### config.mk
export PLATFORM = ihp-sg13g2
export DESIGN_NAME = bitcol_sched
export DESIGN_NICKNAME = d
export VERILOG_FILES = /design/src/rtl/bitcol_pkg.sv /design/src/rtl/bitcol_lane_pick.sv /design/src/rtl/bitcol_sched.sv
export SDC_FILE = /design/constraint.sdc
export NUM_CORES = 1
export LEC_CHECK = 0
export BUFFER_PORTS_ARGS = -buffer_cell sg13g2_buf_2
export CAP_MARGIN = 10
export CORE_MARGIN = 18
export CORE_UTILIZATION = 35
export DETAILED_ROUTE_END_ITERATION = 16
export GPL_TIMING_DRIVEN = 0
export PLACE_DENSITY_LB_ADDON = 0.08
export SLEW_MARGIN = 10
export SYNTH_ARGS = -nofsm -noshare
export SYNTH_HDL_FRONTEND = slang
export SYNTH_HIERARCHICAL = 1
export SYNTH_SLANG_ARGS = --single-unit
### constraint.sdc
create_clock -name clk -period 11.6 [get_ports clk]
set_input_delay 2.32 -clock clk [delete_from_list [all_inputs] [get_ports clk]]
set_output_delay 2.32 -clock clk [all_outputs]
set_load 0.05 [all_outputs]
### src/rtl/bitcol_pkg.sv
// bitcol_pkg: shared constants, column-control struct and column-walk helper
// for the bit-column weight issuer (bitcol_sched) and its lane picker.
package bitcol_pkg;

    localparam int BC_DATA_WIDTH    = 8;
    localparam int BC_VEC_LENGTH    = 16;
    localparam int BC_NUM_SLOTS     = BC_VEC_LENGTH / 2;
    localparam int BC_MUX_SEL_WIDTH = $clog2(BC_VEC_LENGTH) + 1;
    localparam int BC_COL_W         = $clog2(BC_DATA_WIDTH);
    localparam int BC_POP_W         = $clog2(BC_VEC_LENGTH + 1);

    // All-ones select: the MAC mux yields 0 for this index.
    localparam logic [BC_MUX_SEL_WIDTH-1:0] SEL_NONE = '1;

    typedef struct packed {
        logic [BC_COL_W-1:0] col_idx;
        logic                is_msb;
        logic                is_skip_zero;
        logic                last;
    } col_ctrl_t;

    // Lowest set bit of nz at or above 'from'. The MSB of nz is always set,
    // so the search cannot fall off the top.
    function automatic logic [BC_COL_W-1:0] next_set(input logic [BC_DATA_WIDTH-1:0] nz,
                                                     input logic [BC_COL_W-1:0]      from);
        next_set = BC_COL_W'(BC_DATA_WIDTH - 1);
        for (int i = BC_DATA_WIDTH - 1; i >= 0; i--)
            if (nz[i] && i >= int'(from)) next_set = BC_COL_W'(i);
    endfunction

endpackage

### src/rtl/bitcol_lane_pick.sv
// bitcol_lane_pick: combinational lane compactor for one bit column.
//   mask   : VEC_LENGTH-bit column (bit i = lane i)
//   invert : select the 0-bit lanes instead of the 1-bit lanes
//   pop    : popcount of the raw (uninverted) mask
//   sel    : NUM_SLOTS lane indices, ascending lane order, padded with SEL_NONE
module bitcol_lane_pick
    import bitcol_pkg::*;
#(
    parameter int VEC_LENGTH    = BC_VEC_LENGTH,
    parameter int NUM_SLOTS     = VEC_LENGTH / 2,
    parameter int MUX_SEL_WIDTH = $clog2(VEC_LENGTH) + 1,
    parameter int POP_W         = $clog2(VEC_LENGTH + 1)
) (
    input  logic [VEC_LENGTH-1:0]                    mask,
    input  logic                                     invert,
    output logic [POP_W-1:0]                         pop,
    output logic [NUM_SLOTS-1:0][MUX_SEL_WIDTH-1:0]  sel
);

    logic [VEC_LENGTH-1:0] pick;
    logic [POP_W-1:0]      rank;

    // Popcount is of the raw mask so the caller can derive invert from it
    // without a combinational loop.
    always_comb begin
        pop = '0;
        for (int i = 0; i < VEC_LENGTH; i++) pop = pop + POP_W'(mask[i]);
    end

    assign pick = invert ? ~mask : mask;

    // Each picked lane lands in the slot equal to the number of picked lanes
    // below it; lanes ranked past the last slot are dropped (the caller
    // guarantees at most NUM_SLOTS picks).
    always_comb begin
        rank = '0;
        sel  = {NUM_SLOTS{SEL_NONE}};
        for (int i = 0; i < VEC_LENGTH; i++) begin
            if (pick[i]) begin
                for (int s = 0; s < NUM_SLOTS; s++)
                    if (rank == POP_W'(s)) sel[s] = MUX_SEL_WIDTH'(i);
                rank = rank + 1'b1;
            end
        end
    end

endmodule

### src/rtl/bitcol_sched.sv
// bitcol_sched: weight-side issuer for the bit-column MAC datapath.
// Latches one vector of signed weights and walks its bit columns LSB->MSB,
// one column per cycle, skipping all-zero columns below the MSB. For each
// column the smaller lane group (1-bits or 0-bits) is driven on act_sel;
// the column controls follow one cycle later, aligned with mac_en.
//   clk, reset     : clock, synchronous active-high reset
//   w_valid/w_ready/w_data : weight vector handshake
//   hold           : freeze issue (stage 1 and act_sel)
//   act_sel        : MAC activation-select slots (SEL_NONE = unused)
//   column_idx, is_msb, is_skip_zero, mac_en, vec_done : stage-2 controls
//   busy           : a vector is in flight
module bitcol_sched
    import bitcol_pkg::*;
#(
    parameter int DATA_WIDTH    = BC_DATA_WIDTH,
    parameter int VEC_LENGTH    = BC_VEC_LENGTH,
    parameter int NUM_SLOTS     = VEC_LENGTH / 2,
    parameter int MUX_SEL_WIDTH = $clog2(VEC_LENGTH) + 1
) (
    input  logic                                    clk,
    input  logic                                    reset,
    input  logic                                    w_valid,
    output logic                                    w_ready,
    input  logic [VEC_LENGTH-1:0][DATA_WIDTH-1:0]   w_data,
    input  logic                                    hold,
    output logic [NUM_SLOTS-1:0][MUX_SEL_WIDTH-1:0] act_sel,
    output logic [2:0]                              column_idx,
    output logic                                    is_msb,
    output logic                                    is_skip_zero,
    output logic                                    mac_en,
    output logic                                    vec_done,
    output logic                                    busy
);

    localparam int STAGES = 2;
    localparam int POP_W  = $clog2(VEC_LENGTH + 1);

    typedef enum logic {IDLE, ISSUE} state_t;

    state_t                                  state, state_nxt;
    logic [BC_COL_W-1:0]                     c_q, c_nxt;
    logic                                    load_w;
    logic [VEC_LENGTH-1:0][DATA_WIDTH-1:0]   w_q;
    logic [DATA_WIDTH-1:0][VEC_LENGTH-1:0]   col_ones, col_in;
    logic [DATA_WIDTH-1:0]                   nz, nz_in;
    logic [POP_W-1:0]                        pop;
    logic                                    invert, last, accept;
    logic [NUM_SLOTS-1:0][MUX_SEL_WIDTH-1:0] pick_sel;
    col_ctrl_t                               s1_ctrl, s2_ctrl;
    logic [STAGES:1]                         vld_pipe;

    // Transpose lanes into bit columns, for both the latched vector and the
    // incoming one (the latter picks the first column at accept time).
    for (genvar c = 0; c < DATA_WIDTH; c++) begin : g_col
        for (genvar i = 0; i < VEC_LENGTH; i++) begin : g_lane
            assign col_ones[c][i] = w_q[i][c];
            assign col_in[c][i]   = w_data[i][c];
        end
        if (c == DATA_WIDTH - 1) begin : g_msb
            assign nz[c]    = 1'b1;
            assign nz_in[c] = 1'b1;
        end else begin : g_low
            assign nz[c]    = |col_ones[c];
            assign nz_in[c] = |col_in[c];
        end
    end

    bitcol_lane_pick #(
        .VEC_LENGTH    (VEC_LENGTH),
        .NUM_SLOTS     (NUM_SLOTS),
        .MUX_SEL_WIDTH (MUX_SEL_WIDTH),
        .POP_W         (POP_W)
    ) u_pick (
        .mask   (col_ones[c_q]),
        .invert (invert),
        .pop    (pop),
        .sel    (pick_sel)
    );

    // Exactly NUM_SLOTS ones still fits, so that case keeps the 1-bit lanes.
    assign invert  = pop > POP_W'(NUM_SLOTS);
    assign last    = (c_q == BC_COL_W'(DATA_WIDTH - 1));
    assign w_ready = !hold && (state == IDLE || (state == ISSUE && last));
    assign accept  = w_valid && w_ready;

    always_comb begin
        state_nxt = state;
        c_nxt     = c_q;
        load_w    = 1'b0;
        case (state)
            IDLE: begin
                if (accept) begin
                    load_w    = 1'b1;
                    c_nxt     = next_set(nz_in, '0);
                    state_nxt = ISSUE;
                end
            end
            ISSUE: begin
                if (!hold) begin
                    if (last) begin
                        // Back-to-back vectors: the next one starts issuing
                        // on the following cycle with no bubble.
                        if (accept) begin
                            load_w = 1'b1;
                            c_nxt  = next_set(nz_in, '0);
                        end else begin
                            state_nxt = IDLE;
                        end
                    end else begin
                        c_nxt = next_set(nz, c_q + 1'b1);
                    end
                end
            end
            default: state_nxt = IDLE;
        endcase
    end

    always_ff @(posedge clk) begin
        if (reset) begin
            state    <= IDLE;
            c_q      <= '0;
            w_q      <= '0;
            act_sel  <= {NUM_SLOTS{SEL_NONE}};
            s1_ctrl  <= '0;
            s2_ctrl  <= '0;
            vld_pipe <= '0;
        end else begin
            state <= state_nxt;
            c_q   <= c_nxt;
            if (load_w) w_q <= w_data;
            // Stage 1: frozen under hold so the MAC re-latches the same selects.
            if (!hold) begin
                vld_pipe[1] <= (state == ISSUE);
                if (state == ISSUE) begin
                    act_sel <= pick_sel;
                    s1_ctrl <= '{col_idx: c_q, is_msb: last, is_skip_zero: !invert, last: last};
                end
            end
            // Stage 2: a held column is not accumulated; it is retried when
            // hold drops, matching the MAC's re-latched selects.
            vld_pipe[2] <= vld_pipe[1] && !hold;
            if (vld_pipe[1] && !hold) s2_ctrl <= s1_ctrl;
        end
    end

    assign mac_en       = vld_pipe[2];
    assign vec_done     = vld_pipe[2] && s2_ctrl.last;
    assign column_idx   = s2_ctrl.col_idx;
    assign is_msb       = s2_ctrl.is_msb;
    assign is_skip_zero = s2_ctrl.is_skip_zero;
    assign busy         = (state == ISSUE) || (|vld_pipe);

endmodule

# == Word level (Yosys, flattened, before mapping) ==
# Cells that the tools add are included.
# word_totals
reg_bits,184
romBits,0
latchBits,0
inputBits,132
ramBits,0
memories,0
elab_cells,409
# op_classes
bitwise,3
div,0
add_sub_neg,30
n_mux,179
magnitude_cmp,9
shifts,0
n_eq_ne,107
mul,0
reduce_logical,47
# op_table
op,count
$mux W5,135
$mux W40,15
$eq A5 B3 Y1 const B,56
$reduce_or A16 Y1,14
$eq A5 B2 Y1 const B,28
$logic_not A5 Y1,15
$add A5 B1 Y5,14
$eq A5 B1 Y1 const B,14
$add A5 B1 Y5 const B,13
$bmux W16 S3,1
$mux W3,15
$mux W16,2
$not A16 Y16,1
$eq A1 B3 Y1 const B,4
$logic_and A1 B1 Y1,12
$ge A3 B3 Y1 const A,3
$mux W1,8
$ge A1 B3 Y1 const A,2
$ge A2 B3 Y1 const A,2
$pmux W3 S2,1
$gt A5 B4 Y1 const B,1
$eq A1 B2 Y1 const B,2
$lt A3 B4 Y1 const B,1
$pmux W1 S2,2
other kinds (11),14

# == Longest topological paths before layout ==
# Gate-level depths: netlist of the first run.
# depth
depth_word,51
ltp_mapped,42
ltp_nobuf,31

# == Hierarchy ==
# Netlist of the first run, hierarchy kept.
# by_module_without_submodules
mod,n_inst,seq_area_each_um2,cells_each,area_each_um2
bitcol_sched,1,9013.9,972,17013.6
bitcol_lane_pick,1,0.0,606,6159.1

# == Least setup slack after synthesis of the first run ==
# No wires, ideal clock.
# synth_timing
kind,register to register
from,register c_q[0]
to,register act_sel[14] (netlist bit)
t_arrival_ns,5.366
slack_ns,6.113
synth_period_minus_slack_ns,5.487
required_ns,11.479
path_stages_with_launch,41
setup_ns,0.121
path_cell_list,dfrbpq_1 > buf_2 > buf_4 > buf_2 > mux4_1 > mux2_1 > buf_1 > buf_1 > xnor2_1 > xnor2_1 > xnor2_1 > buf_1 > nand3_1 > and4_1 > o21ai_1 > and3_1 > o21ai_1 > a221oi_1 > [... 5 more ...] > inv_1 > mux2_1 > buf_1 > or3_1 > and3_1 > buf_2 > nor4_1 > or2_1 > buf_4 > nand3_1 > buf_2 > nand4_1 > nand4_1 > and2_1 > buf_4 > nor4_1 > nand2_1 > nand3_1
# synth_lines
item,line,rtl
start: declaration,bitcol_sched.sv:41,"logic [BC_COL_W-1:0] c_q, c_nxt;"
start signal: assignment,bitcol_sched.sv:129,c_q <= c_nxt;
end signal: assignment,bitcol_sched.sv:123,act_sel <= {NUM_SLOTS{SEL_NONE}};
end signal: assignment,bitcol_sched.sv:135,act_sel <= pick_sel;
end: declaration,bitcol_sched.sv:26,"output logic [NUM_SLOTS-1:0][MUX_SEL_WIDTH-1:0] act_sel,"

==> results of run 1 <==
-- state kept, by name, summed over array words and instances, names as in the netlist --
name,flops
column_idx,3
s1_ctrl,5
state,1
c_q,3
is_skip_zero,1
is_msb,1
col_ones,128
act_sel,40
vld_pipe,2
-- kinds of logic (layout without fill, tap and decap cells) --
logic type | Yosys count | after routing | share of synthesized area
AND/OR/NAND/NOR | 811 | 811 | 0.299
AO/OA/AOI/OAI | 301 | 301 | 0.128
flip-flops | 184 | 184 | 0.389
buffers and inverters | 153 | 483 | 0.0679
XOR/XNOR | 73 | 73 | 0.0457
multiplexers | 55 | 55 | 0.0706
other | 1 | 184 | 0.000313
-- final cells by class --
class	count	area share
Buffer	127	0.0504
Tie cell	184	0.0471
Inverter	26	0.00512
Clock inverter	8	0.00154
Sequential cell	184	0.318
Multi-Input combinational cell	1240	0.444
Clock buffer	49	0.0530
Timing Repair Buffer	273	0.0813
-- critical path, delay by kind of cell, from the launching register on --
family / cells / cell delay (ns)
AO/OA/AOI/OAI: 9 / 1.57
XOR/XNOR: 4 / 0.70
buffers and inverters: 20 / 3.20
flip-flops: 1 / 0.17
multiplexers: 2 / 0.51
AND/OR/NAND/NOR: 13 / 1.94
-- metrics by stage --
stage / worst slack (ns) / utilization / cells / instance area [um2] / hold slack [ns]
after global placement: 4.70 / 0.402 / 1939 / 26100 / 0.287
after global routing: 2.67 / 0.436 / 2091 / 28400 / 0.317
after detailed placement: 3.45 / 0.412 / 2034 / 26800 / 0.284
after CTS: 3.41 / 0.436 / 2091 / 28400 / 0.290
after floorplan: 6.11 / - / 1761 / 24500 / 0.273
final: 3.34 / 0.436 / 2091 / 28400 / 0.287
-- worst min path at each step --
stage / startpoint / to / slack, ns
finish: s1_ctrl[4] / column_idx[1] / 0.29
global placement: col_ones[13] / col_ones[13] / 0.29
floorplan: s1_ctrl[3] / column_idx[0] / 0.27
detailed placement: s1_ctrl[4] / column_idx[1] / 0.28
CTS: s1_ctrl[3] / column_idx[0] / 0.29
global route: s1_ctrl[4] / column_idx[1] / 0.32
-- routing by layer --
| metal | GRT usage | vias to the layer above |
|---|---|---|
| Metal1 | - | 6536 |
| Metal2 | 0.253 | 6039 |
| Metal3 | 0.150 | 350 |
| Metal4 | 0.00484 | 2 |
| Metal5 | 0 | - |
-- power groups by stage --
| stage | registers [mW] | logic (mW) | clock network [mW] |
|---|---|---|---|
| 2_1_floorplan | 0.910 | 0.247 | 0 |
| 3_3_place_gp | 0.901 | 0.360 | 0 |
| 3_5_place_dp | 0.902 | 0.375 | 0 |
| 4_1_cts | 0.894 | 0.376 | 0.634 |
| 5_1_grt | 0.896 | 0.415 | 0.664 |
| 6_report | 0.894 | 0.377 | 0.627 |
-- cells in the final DEF (no fill, tap or decap), drive strengths merged, types with 34 or more instances in the layout --
cell	instances
a21oi	192
buf	449
dfrbpq	184
inv	34
nand2	419
nand3	83
nor2	71
nor4	73
o21ai	50
tiehi	184
xnor2	59
==> run_results.csv, run 1 <==
group,metric,value,unit
sta,period_share,0.712,
route,ant_nets,0,
sta,final-max-slew-violation-count,0,
route,initialDrtViolationCount,893,
synth,yosysTopAreaCell,"dfrbpq_1",
sta,setup_viol,0,
route,drt_pass1_iterations,5,
synth,ys_seq_elements,184,
synth,synthCells,1578,
grt,grt_usage,0.0993,
cts,clk_pin_slew,0.03,ns
power,vdd_drop_max,6.28,mV
final_layout,ff_latch_area,9010,um2
final_layout,layout-drive-gt1-share,0.149,
synth,synth_ff_type,"dfrbpq_1",
critical_path,cp.required,11.85,ns
critical_path,arrival,8.51,ns
route,vias,12900,
sta,max_freq,121,MHz
synth,yosysTopAreaCellShare,0.389,
critical_path,r2r_slack,3.34,ns
critical_path,r2r-start,"c_q[0]",
synth,avgSynthCellArea,14.7,um2
route,route.metal4.wl,3.11,mm
cts,cts_sinks,184,
floorplanning,start_util,0.356,
critical_path,startpoint_type,"flip-flop",
sta,fin_crit,8.26,ns
placed_design,hpwl,55.1,mm
grt,grt_max_degree,17,
route,wl_metal3,27.7,mm
critical_path,endpoint_kind,"flip-flop",
critical_path,crit_path_max_incr_delay,0.53,ns
power,combPwrFrac,0.199,
critical_path,critPathMaxFanout,8,
grt,grt_pass1_wl,96.0,mm
floorplanning,dieArea,86000,um2
final_layout,multi_input_area,12600,um2
synth,ys_warn_count,4,
power,power_switching,0.455,mW
cts,clk_latency,0.39,ns
power,p_seq_frac,0.471,
floorplanning,tap_cells,0,
grt,antenna_found_initial,0,
route,highest_layer,"Metal5",
grt,grt_pass1_vias,13200,
synth,synth_most_common_cell,"nand2_1",
final_layout,fill_cells,4165,
power,p_per_area,66.9,nW/um2
run,max_cap_violations,0,
cts,postCtsSetupBuffers,0,
power,power,1.90,mW
outcome,violations,"max-fanout violations",
route,drt-metal2-wl,34.7,mm
power,leakagePower,2400,nW
cts,htreeDepth,5,
synth,ys_top_cells_by_count,"nand2_1 (418), a21oi_1 (190), dfrbpq_1 (184)",
synth,yosysUniqueCellTypes,40,
placed_design,port_buffers,178,
floorplanning,io_pins,181,
cts,cts_hold_buf,0,
min_path,min_path_cells,2,
power,pwr-share-clk,0.330,
synth,seq_area_frac_synth,0.389,
floorplanning,num_rows,67,
sta,drv_fanout,1,
floorplanning,core,65000,um2
min_path,hold_path_class,"reg2reg",
route,wirelength,65.6,mm
final_layout,area_growth,22.4,%
route,remaining_drc_errors,0,
synth,syn_area,23200,um2
floorplanning,die_h,293,um
cts,ctsResizeCount,0,
critical_path,rr_worst_depth,48,
sta,tns,0,ns
placed_design,place_congestion,0.547,
cts,cts_inserted_buffers,49,
sta,tightest_slew,0.629,ns
floorplanning,die_width,293,um
critical_path,critPathMostFrequentCell,"buf_1",
cts,cts_tree,"done",
critical_path,crit_start,"c_q[0]",
critical_path,critPathKind,"reg2reg",
critical_path,regToRegEndpoint,"act_sel[31]",
route,post_drt_wl_per_cell,31.4,um
power,p_sw_frac,0.240,
sta,hold_violations,0,
critical_path,crit_slowest_cell,"nor4_1",
outcome,status,"finished, violations left",
cts,root_buffer,"buf_8",
sta,rsz0062_at_grt,"false",
route,via_per_inst,6.18,
power,p_int,1.44,mW
critical_path,critical_path.endpoint,"act_sel[31]",
cts,clockBufferDepth,3,
synth,yosys-top-cells-area,"dfrbpq_1 (39%), nand2_1 (13%), a21oi_1 (7.4%)",
final_layout,antenna_cells,0,
final_layout,finalNetCount,2217,
sta,finClkSkew,0.00853,ns
grt,grt_overflow,0,
sta,relSlewSlack,0.749,
Power figures use the tool's default switching activity.
==> run 2: changes to the inputs <==
--- a/config.mk
+++ b/config.mk
@@ -5,6 +5,7 @@
 export SDC_FILE = /design/constraint.sdc
 export NUM_CORES = 1
 export LEC_CHECK = 0
+export ABC_AREA = 1
 export BUFFER_PORTS_ARGS = -buffer_cell sg13g2_buf_2
 export CAP_MARGIN = 10
 export CORE_MARGIN = 18
==> constraint.sdc (replaced) <==
create_clock -name clk -period 8.1 [get_ports clk]
set_input_delay 1.62 -clock clk [delete_from_list [all_inputs] [get_ports clk]]
set_output_delay 1.62 -clock clk [all_outputs]
set_load 0.05 [all_outputs]
==> run 2 against run 1 <==
The flow still finishes with violations (max-fanout violations). Critical path depth grew 5. Final area shrank 7.4%. Register-to-register slack lost 2.6 ns. Sequential cell count is the same. Clock-buffer cell count is the same. Via count shrank 3.0%. Wire length grew 5.1%. First-iteration DRC count shrank 9.0%. Area after synthesis shrank 8.8%. Die area shrank 7.7%. Clock skew shrank 0.0010 ns. Synthesized cell count grew 2.0%. Critical path type unchanged. Critical endpoint is now act_sel[4].
==> run_results.csv, run 2 <==
group,metric,value,unit
outcome,status,"finished, violations left",
outcome,violations,"max-fanout violations",
sta,fin_crit,7.34,ns
placed_design,dpl_cell_area,24700,um2
grt,grt_max_degree,17,
cts,clk_pin_slew,0.03,ns
critical_path,critPathMostFrequentCell,"nand2_2",
critical_path,path_buf_inv,10,
sta,tightest_slew,0.521,ns
synth,ys_seq_elements,184,
synth,seq_area_frac_synth,0.426,
critical_path,crit_path_max_incr_delay,0.24,ns
synth,synth_compound_gate_area_share,0.235,
grt,grt_overflow,0,
route,wl_metal3,28.9,mm
synth,ys_warn_count,4,
grt,antenna_found_initial,0,
grt,grtUsagemetal3,0.169,
grt,grt_usage,0.113,
final_layout,fill_cells,3847,
critical_path,path_delay_family,"simple AND/OR/NAND/NOR gates",
synth,yosys-top-cells-area,"dfrbpq_1 (43%), a21oi_1 (11%), o21ai_1 (10%)",
critical_path,endpoint_kind,"flip-flop",
sta,max_freq,136,MHz
critical_path,startpoint_type,"flip-flop",
route,initialDrtViolationCount,813,
synth,synthMuxAreaShare,0,
floorplanning,num_rows,64,
floorplanning,io_pins,181,
synth,synth_most_common_cell,"a21oi_1",
grt,use_metal2,0.284,
grt,grt_busiest_layer,"Metal2",
route,route.metal4.wl,4.65,mm
sta,drv_fanout,1,
cts,cts_sinks,184,
cts,clockBufferDepth,3,
synth,yosysUniqueCellTypes,32,
final_layout,antenna_cells,0,
route,via_per_inst,5.94,
cts,root_buffer,"buf_8",
final_layout,most-common-layout-cells,"a21oi_1 (246), inv_1 (246), o21ai_1 (234)",
grt,grt_pass1_vias,12600,
sta,period_share,0.907,
final_layout,ff_latch_area,9010,um2
placed_design,hpwl,57.7,mm
final_layout,largest_register_ffs,128,
synth,syn_area,21100,um2
sta,hold_violations,0,
floorplanning,die_width,282,um
floorplanning,tap_cells,0,
final_layout,finalInstanceArea,26300,um2
synth,synth_comb_area_leader,"compound AO/OA/AOI/OAI gates",
placed_design,port_buffers,178,
synth,synthCells,1609,
run,max_cap_violations,0,
synth,synth_ff_type,"dfrbpq_1",
route,drt-metal2-wl,35.3,mm
critical_path,crit_slowest_cell,"xor2_1",
sta,hold_ws,0.289,ns
critical_path,critPathMaxFanout,8,
synth,yosys.area_share.simple,0.208,
synth,yosysTopAreaCell,"dfrbpq_1",
floorplanning,dieArea,79400,um2
synth,synth-xor-area-share,0.0316,
cts,clk_latency,0.39,ns
cts,htreeDepth,5,
grt,grtUsagemetal4,0.0111,
cts,cts_tree,"done",
sta,relSlewSlack,0.792,
grt,grt_pass1_wl,98.5,mm
final_layout,layout-drive-gt1-share,0.149,
floorplanning,core,59300,um2
sta,finClkSkew,0.00749,ns
synth,yosysTopAreaCellShare,0.426,
route,ant_nets,0,
route,vias,12500,
final_layout,multi_input_area,10000,um2
placed_design,place_congestion,0.553,
sta,setup_viol,0,
sta,final-max-slew-violation-count,0,
critical_path,critPathKind,"reg2reg",
route,wirelength,68.9,mm
cts,cts_hold_buf,0,
floorplanning,start_util,0.356,
cts,cts_inserted_buffers,49,
final_layout,area_growth,24.2,%
final_layout,finalNetCount,2237,
min_path,hold_path_class,"reg2reg",
route,remaining_drc_errors,0,
route,post_drt_wl_per_cell,32.6,um
synth,avgSynthCellArea,13.1,um2
route,drt_pass1_iterations,5,
critical_path,arrival,7.59,ns
final_layout,utilization,0.443,
floorplanning,die_h,282,um
critical_path,cp.required,8.35,ns
synth,ys_top_cells_by_count,"a21oi_1 (246), inv_1 (238), o21ai_1 (234)",
## run 2: cell count changes after synthesis, moves of 37 or more
cell / previous run / this run
inv_1: 24 / 238
a21oi_1: 190 / 246
nand2_1: 418 / 175
nand2_2: 1 / 43
o21ai_1: 50 / 234
nor2_1: 66 / 131
xnor2_1: 59 / 22
## run 2: final cells by class
| class | instances | area share |
|---|---|---|
| multi-input cells | 1093 | 0.382 |
| flip-flops and latches | 184 | 0.343 |
| repair buffers | 262 | 0.0851 |
| clock buffers | 49 | 0.0573 |
| inverters | 243 | 0.0509 |
| tie cells | 184 | 0.0509 |
| plain buffers | 88 | 0.0290 |
| clock inverters | 8 | 0.00166 |
## run 2: kinds of logic after synthesis
family                 Yosys count
AND/OR/NAND/NOR                521
buffers and inverters          331
other                            1
AO/OA/AOI/OAI                  526
XOR/XNOR                        46
flip-flops                     184
## run 2: worst reg2reg max path: cells and delay by family (launching register included)
kind / cells / stage delay [ns]
simple gates: 25 / 2.79
xor+xnor: 11 / 1.85
buf+inv: 10 / 1.60
compound gates: 7 / 0.77
flops: 1 / 0.19
## run 2: timing repair
| action | in CTS | in global routing |
|---|---|---|
| endpoints found under the setup margin | 0 | 24 |
| resized for setup | 0 | 5 |
| setup buffers | 0 | 4 |
## run 2: final timing paths
kind                                 endpoint       start  slack [ns]  depth (start not counted)
worst max-delay path               act_sel[4]      c_q[0]        0.76                         53
worst min-delay path            column_idx[1]  s1_ctrl[4]        0.29                          2
worst max register to register     act_sel[4]      c_q[0]        0.76                         53
worst min register to register  column_idx[1]  s1_ctrl[4]        0.29                          2
## run 2: through the flow
stage	instances	TNS, ns	setup WS, ns
detailed placement	2050	0	0.261
global route	2111	-0.00460	-0.00460
finish	2111	0	0.755
global placement	1970	0	0.868
floorplan	1792	0	2.66
CTS	2107	0	0.243
## run 2: layer usage
metal / up-vias / share of wire
Metal1: 6323 / -
Metal3: 470 / 0.42
Metal2: 5736 / 0.51
Metal5: - / 0.00084
Metal4: 4 / 0.067
Power of run 2 is left out: the tool's default activity adds up to more than one toggle a clock period on the data nets, which glitch-free logic cannot reach.
==> run 3: changes to the inputs <==
--- a/config.mk
+++ b/config.mk
@@ -5,10 +5,8 @@
 export SDC_FILE = /design/constraint.sdc
 export NUM_CORES = 1
 export LEC_CHECK = 0
-export ABC_AREA = 1
 export BUFFER_PORTS_ARGS = -buffer_cell sg13g2_buf_2
 export CAP_MARGIN = 10
-export CORE_MARGIN = 18
 export CORE_UTILIZATION = 35
 export DETAILED_ROUTE_END_ITERATION = 16
 export GPL_TIMING_DRIVEN = 0
==> run 3 against run 2 <==
The run still ends with max-fanout violations unresolved. Register-to-register slack worse by 0.06 ns. Clock skew up 0.0033 ns. Maximum frequency down 0.79%. Largest cell class unchanged. Worst setup slack worse by 0.058 ns. Sequential share of layout area down 2.6 points. Clock-buffer cell count unchanged. Non-clock buffer count up 59.
==> run_results.csv, run 3 (same netlist as run 1, synthesis figures left out) <==
group,metric,value,unit
route,initialDrtViolationCount,939,
final_layout,largest_register_ffs,128,
min_path,hold_path_class,"reg2reg",
floorplanning,dieArea,85400,um2
floorplanning,core,65000,um2
sta,final-max-slew-violation-count,0,
power,leakagePower,2390,nW
route,drt_pass1_iterations,5,
route,drt-metal2-wl,34.1,mm
cts,htreeDepth,5,
sta,max_freq,135,MHz
critical_path,arrival,7.66,ns
min_path,hold_start,"s1_ctrl[3]",
sta,tns,0,ns
route,wirelength,65.7,mm
placed_design,hpwl,54.8,mm
power,power_switching,0.656,mW
power,power,2.72,mW
sta,period_share,0.914,
cts,cts_tree,"done",
critical_path,crit_start,"c_q[0]",
critical_path,path_delay_family,"buffers and inverters",
sta,finClkSkew,0.0107,ns
final_layout,finalInstanceArea,28400,um2
critical_path,r2r-start,"c_q[0]",
power,p_int,2.06,mW
grt,grt_pass1_wl,95.8,mm
floorplanning,start_util,0.356,
route,route.metal4.wl,3.93,mm
route,highest_layer,"Metal5",
cts,cts_sinks,184,
cts,cts_inserted_buffers,49,
critical_path,critPathMostFrequentCell,"buf_1",
power,combPwrFrac,0.199,
sta,drv_fanout,1,
critical_path,startpoint_type,"flip-flop",
sta,fin_crit,7.40,ns
cts,cts_hold_buf,0,
route,wl_metal3,27.6,mm
final_layout,antenna_cells,0,
sta,hold_violations,0,
placed_design,place_congestion,0.543,
floorplanning,io_pins,181,
critical_path,critPathKind,"reg2reg",
final_layout,finalNetCount,2226,
grt,grt_usage,0.0994,
route,vias,13000,
power,pwr-share-clk,0.331,
run,max_cap_violations,0,
final_layout,layout-drive-gt1-share,0.151,
critical_path,crit_path_max_incr_delay,0.29,ns
grt,antenna_found_initial,0,
power,p_seq_frac,0.470,
cts,clk_pin_slew,0.03,ns
route,via_per_inst,6.19,
route,ant_nets,0,
grt,grt_overflow,0,
placed_design,port_buffers,178,
outcome,violations,"max-fanout violations",
final_layout,final_common_cell,"nand2_1",
grt,grt_pass1_vias,13200,
floorplanning,num_rows,67,
route,post_drt_wl_per_cell,31.3,um
floorplanning,die_width,292,um
placed_design,dpl_cell_area,26800,um2
critical_path,cp.required,8.35,ns
outcome,status,"finished, violations left",
sta,setup_viol,0,
critical_path,path_buf_inv,22,
grt,grt_max_degree,17,
cts,clk_latency,0.39,ns
power,vdd_drop_max,3.25,mV
floorplanning,die_h,292,um
power,p_sw_frac,0.241,
final_layout,most-common-layout-cells,"nand2_1 (418), buf_2 (211), a21oi_1 (190)",
floorplanning,tap_cells,0,
final_layout,area_growth,22.8,%
sta,tightest_slew,0.508,ns
sta,relSlewSlack,0.797,
route,remaining_drc_errors,0,
cts,clockBufferDepth,3,
power,p_per_area,95.7,nW/um2
cts,root_buffer,"buf_8",
critical_path,crit_slowest_cell,"mux4_1",
critical_path,critPathMaxFanout,8,
critical_path,endpoint_kind,"flip-flop",
sta,rsz0062_at_grt,"false",
## run 3: area by class of cell
cell class	count	area, um2
Buffer	127	1430
Multi-Input combinational cell	1240	12600
Sequential cell	184	9010
Clock buffer	49	1500
Clock inverter	8	43.5
Timing Repair Buffer	282	2390
Inverter	26	145
Fill cell	4165	36600
Tie cell	184	1340
## run 3: worst reg2reg max path, delay by kind of cell (launching register included)
family | cells | stage delay [ns]
flops | 1 | 0.17
xor+xnor | 4 | 0.58
compound gates | 9 | 1.35
mux | 2 | 0.51
buf+inv | 22 | 3.11
simple gates | 13 | 1.56
## run 3: final timing paths
| check | end | slack [ns] | cells past startpoint |
|---|---|---|---|
| worst min-delay path | column_idx[0] | 0.29 | 2 |
| worst max-delay path | act_sel[31] | 0.70 | 50 |
| worst min register to register | column_idx[0] | 0.29 | 2 |
| worst max register to register | act_sel[31] | 0.70 | 50 |
## run 3: power by group through the flow
| stage | clock (mW) | sequential [mW] | combinational [mW] |
|---|---|---|---|
| final | 0.901 | 1.28 | 0.542 |
| after global routing | 0.954 | 1.28 | 0.596 |
| after global placement | 0 | 1.29 | 0.516 |
| after CTS | 0.914 | 1.28 | 0.539 |
| after detailed placement | 0 | 1.29 | 0.536 |
| after floorplan | 0 | 1.30 | 0.354 |
## run 3: stage by stage
stage,utilization,instances,setup WS (ns),hold WS (ns)
2_1_floorplan,-,1761,2.61,0.273
3_3_place_gp,0.402,1939,1.19,0.287
3_5_place_dp,0.412,2034,0.00299,0.289
4_1_cts,0.436,2092,0.0818,0.290
5_1_grt,0.437,2100,0.00728,0.317
6_report,0.437,2100,0.697,0.293
## run 3: timing repair
| action | CTS | global route |
|---|---|---|
| setup buffers | 1 | 8 |
| resized for setup | 1 | 5 |
| endpoints found under the setup margin | 10 | 28 |
| pin swaps | 2 | 4 |
| cloned | 0 | 0 |
## run 3: metal layers
| metal | up-vias | global-route usage |
|---|---|---|
| Metal1 | 6546 | - |
| Metal2 | 6012 | 0.249 |
| Metal3 | 443 | 0.152 |
| Metal4 | 4 | 0.00636 |
| Metal5 | - | 0 |
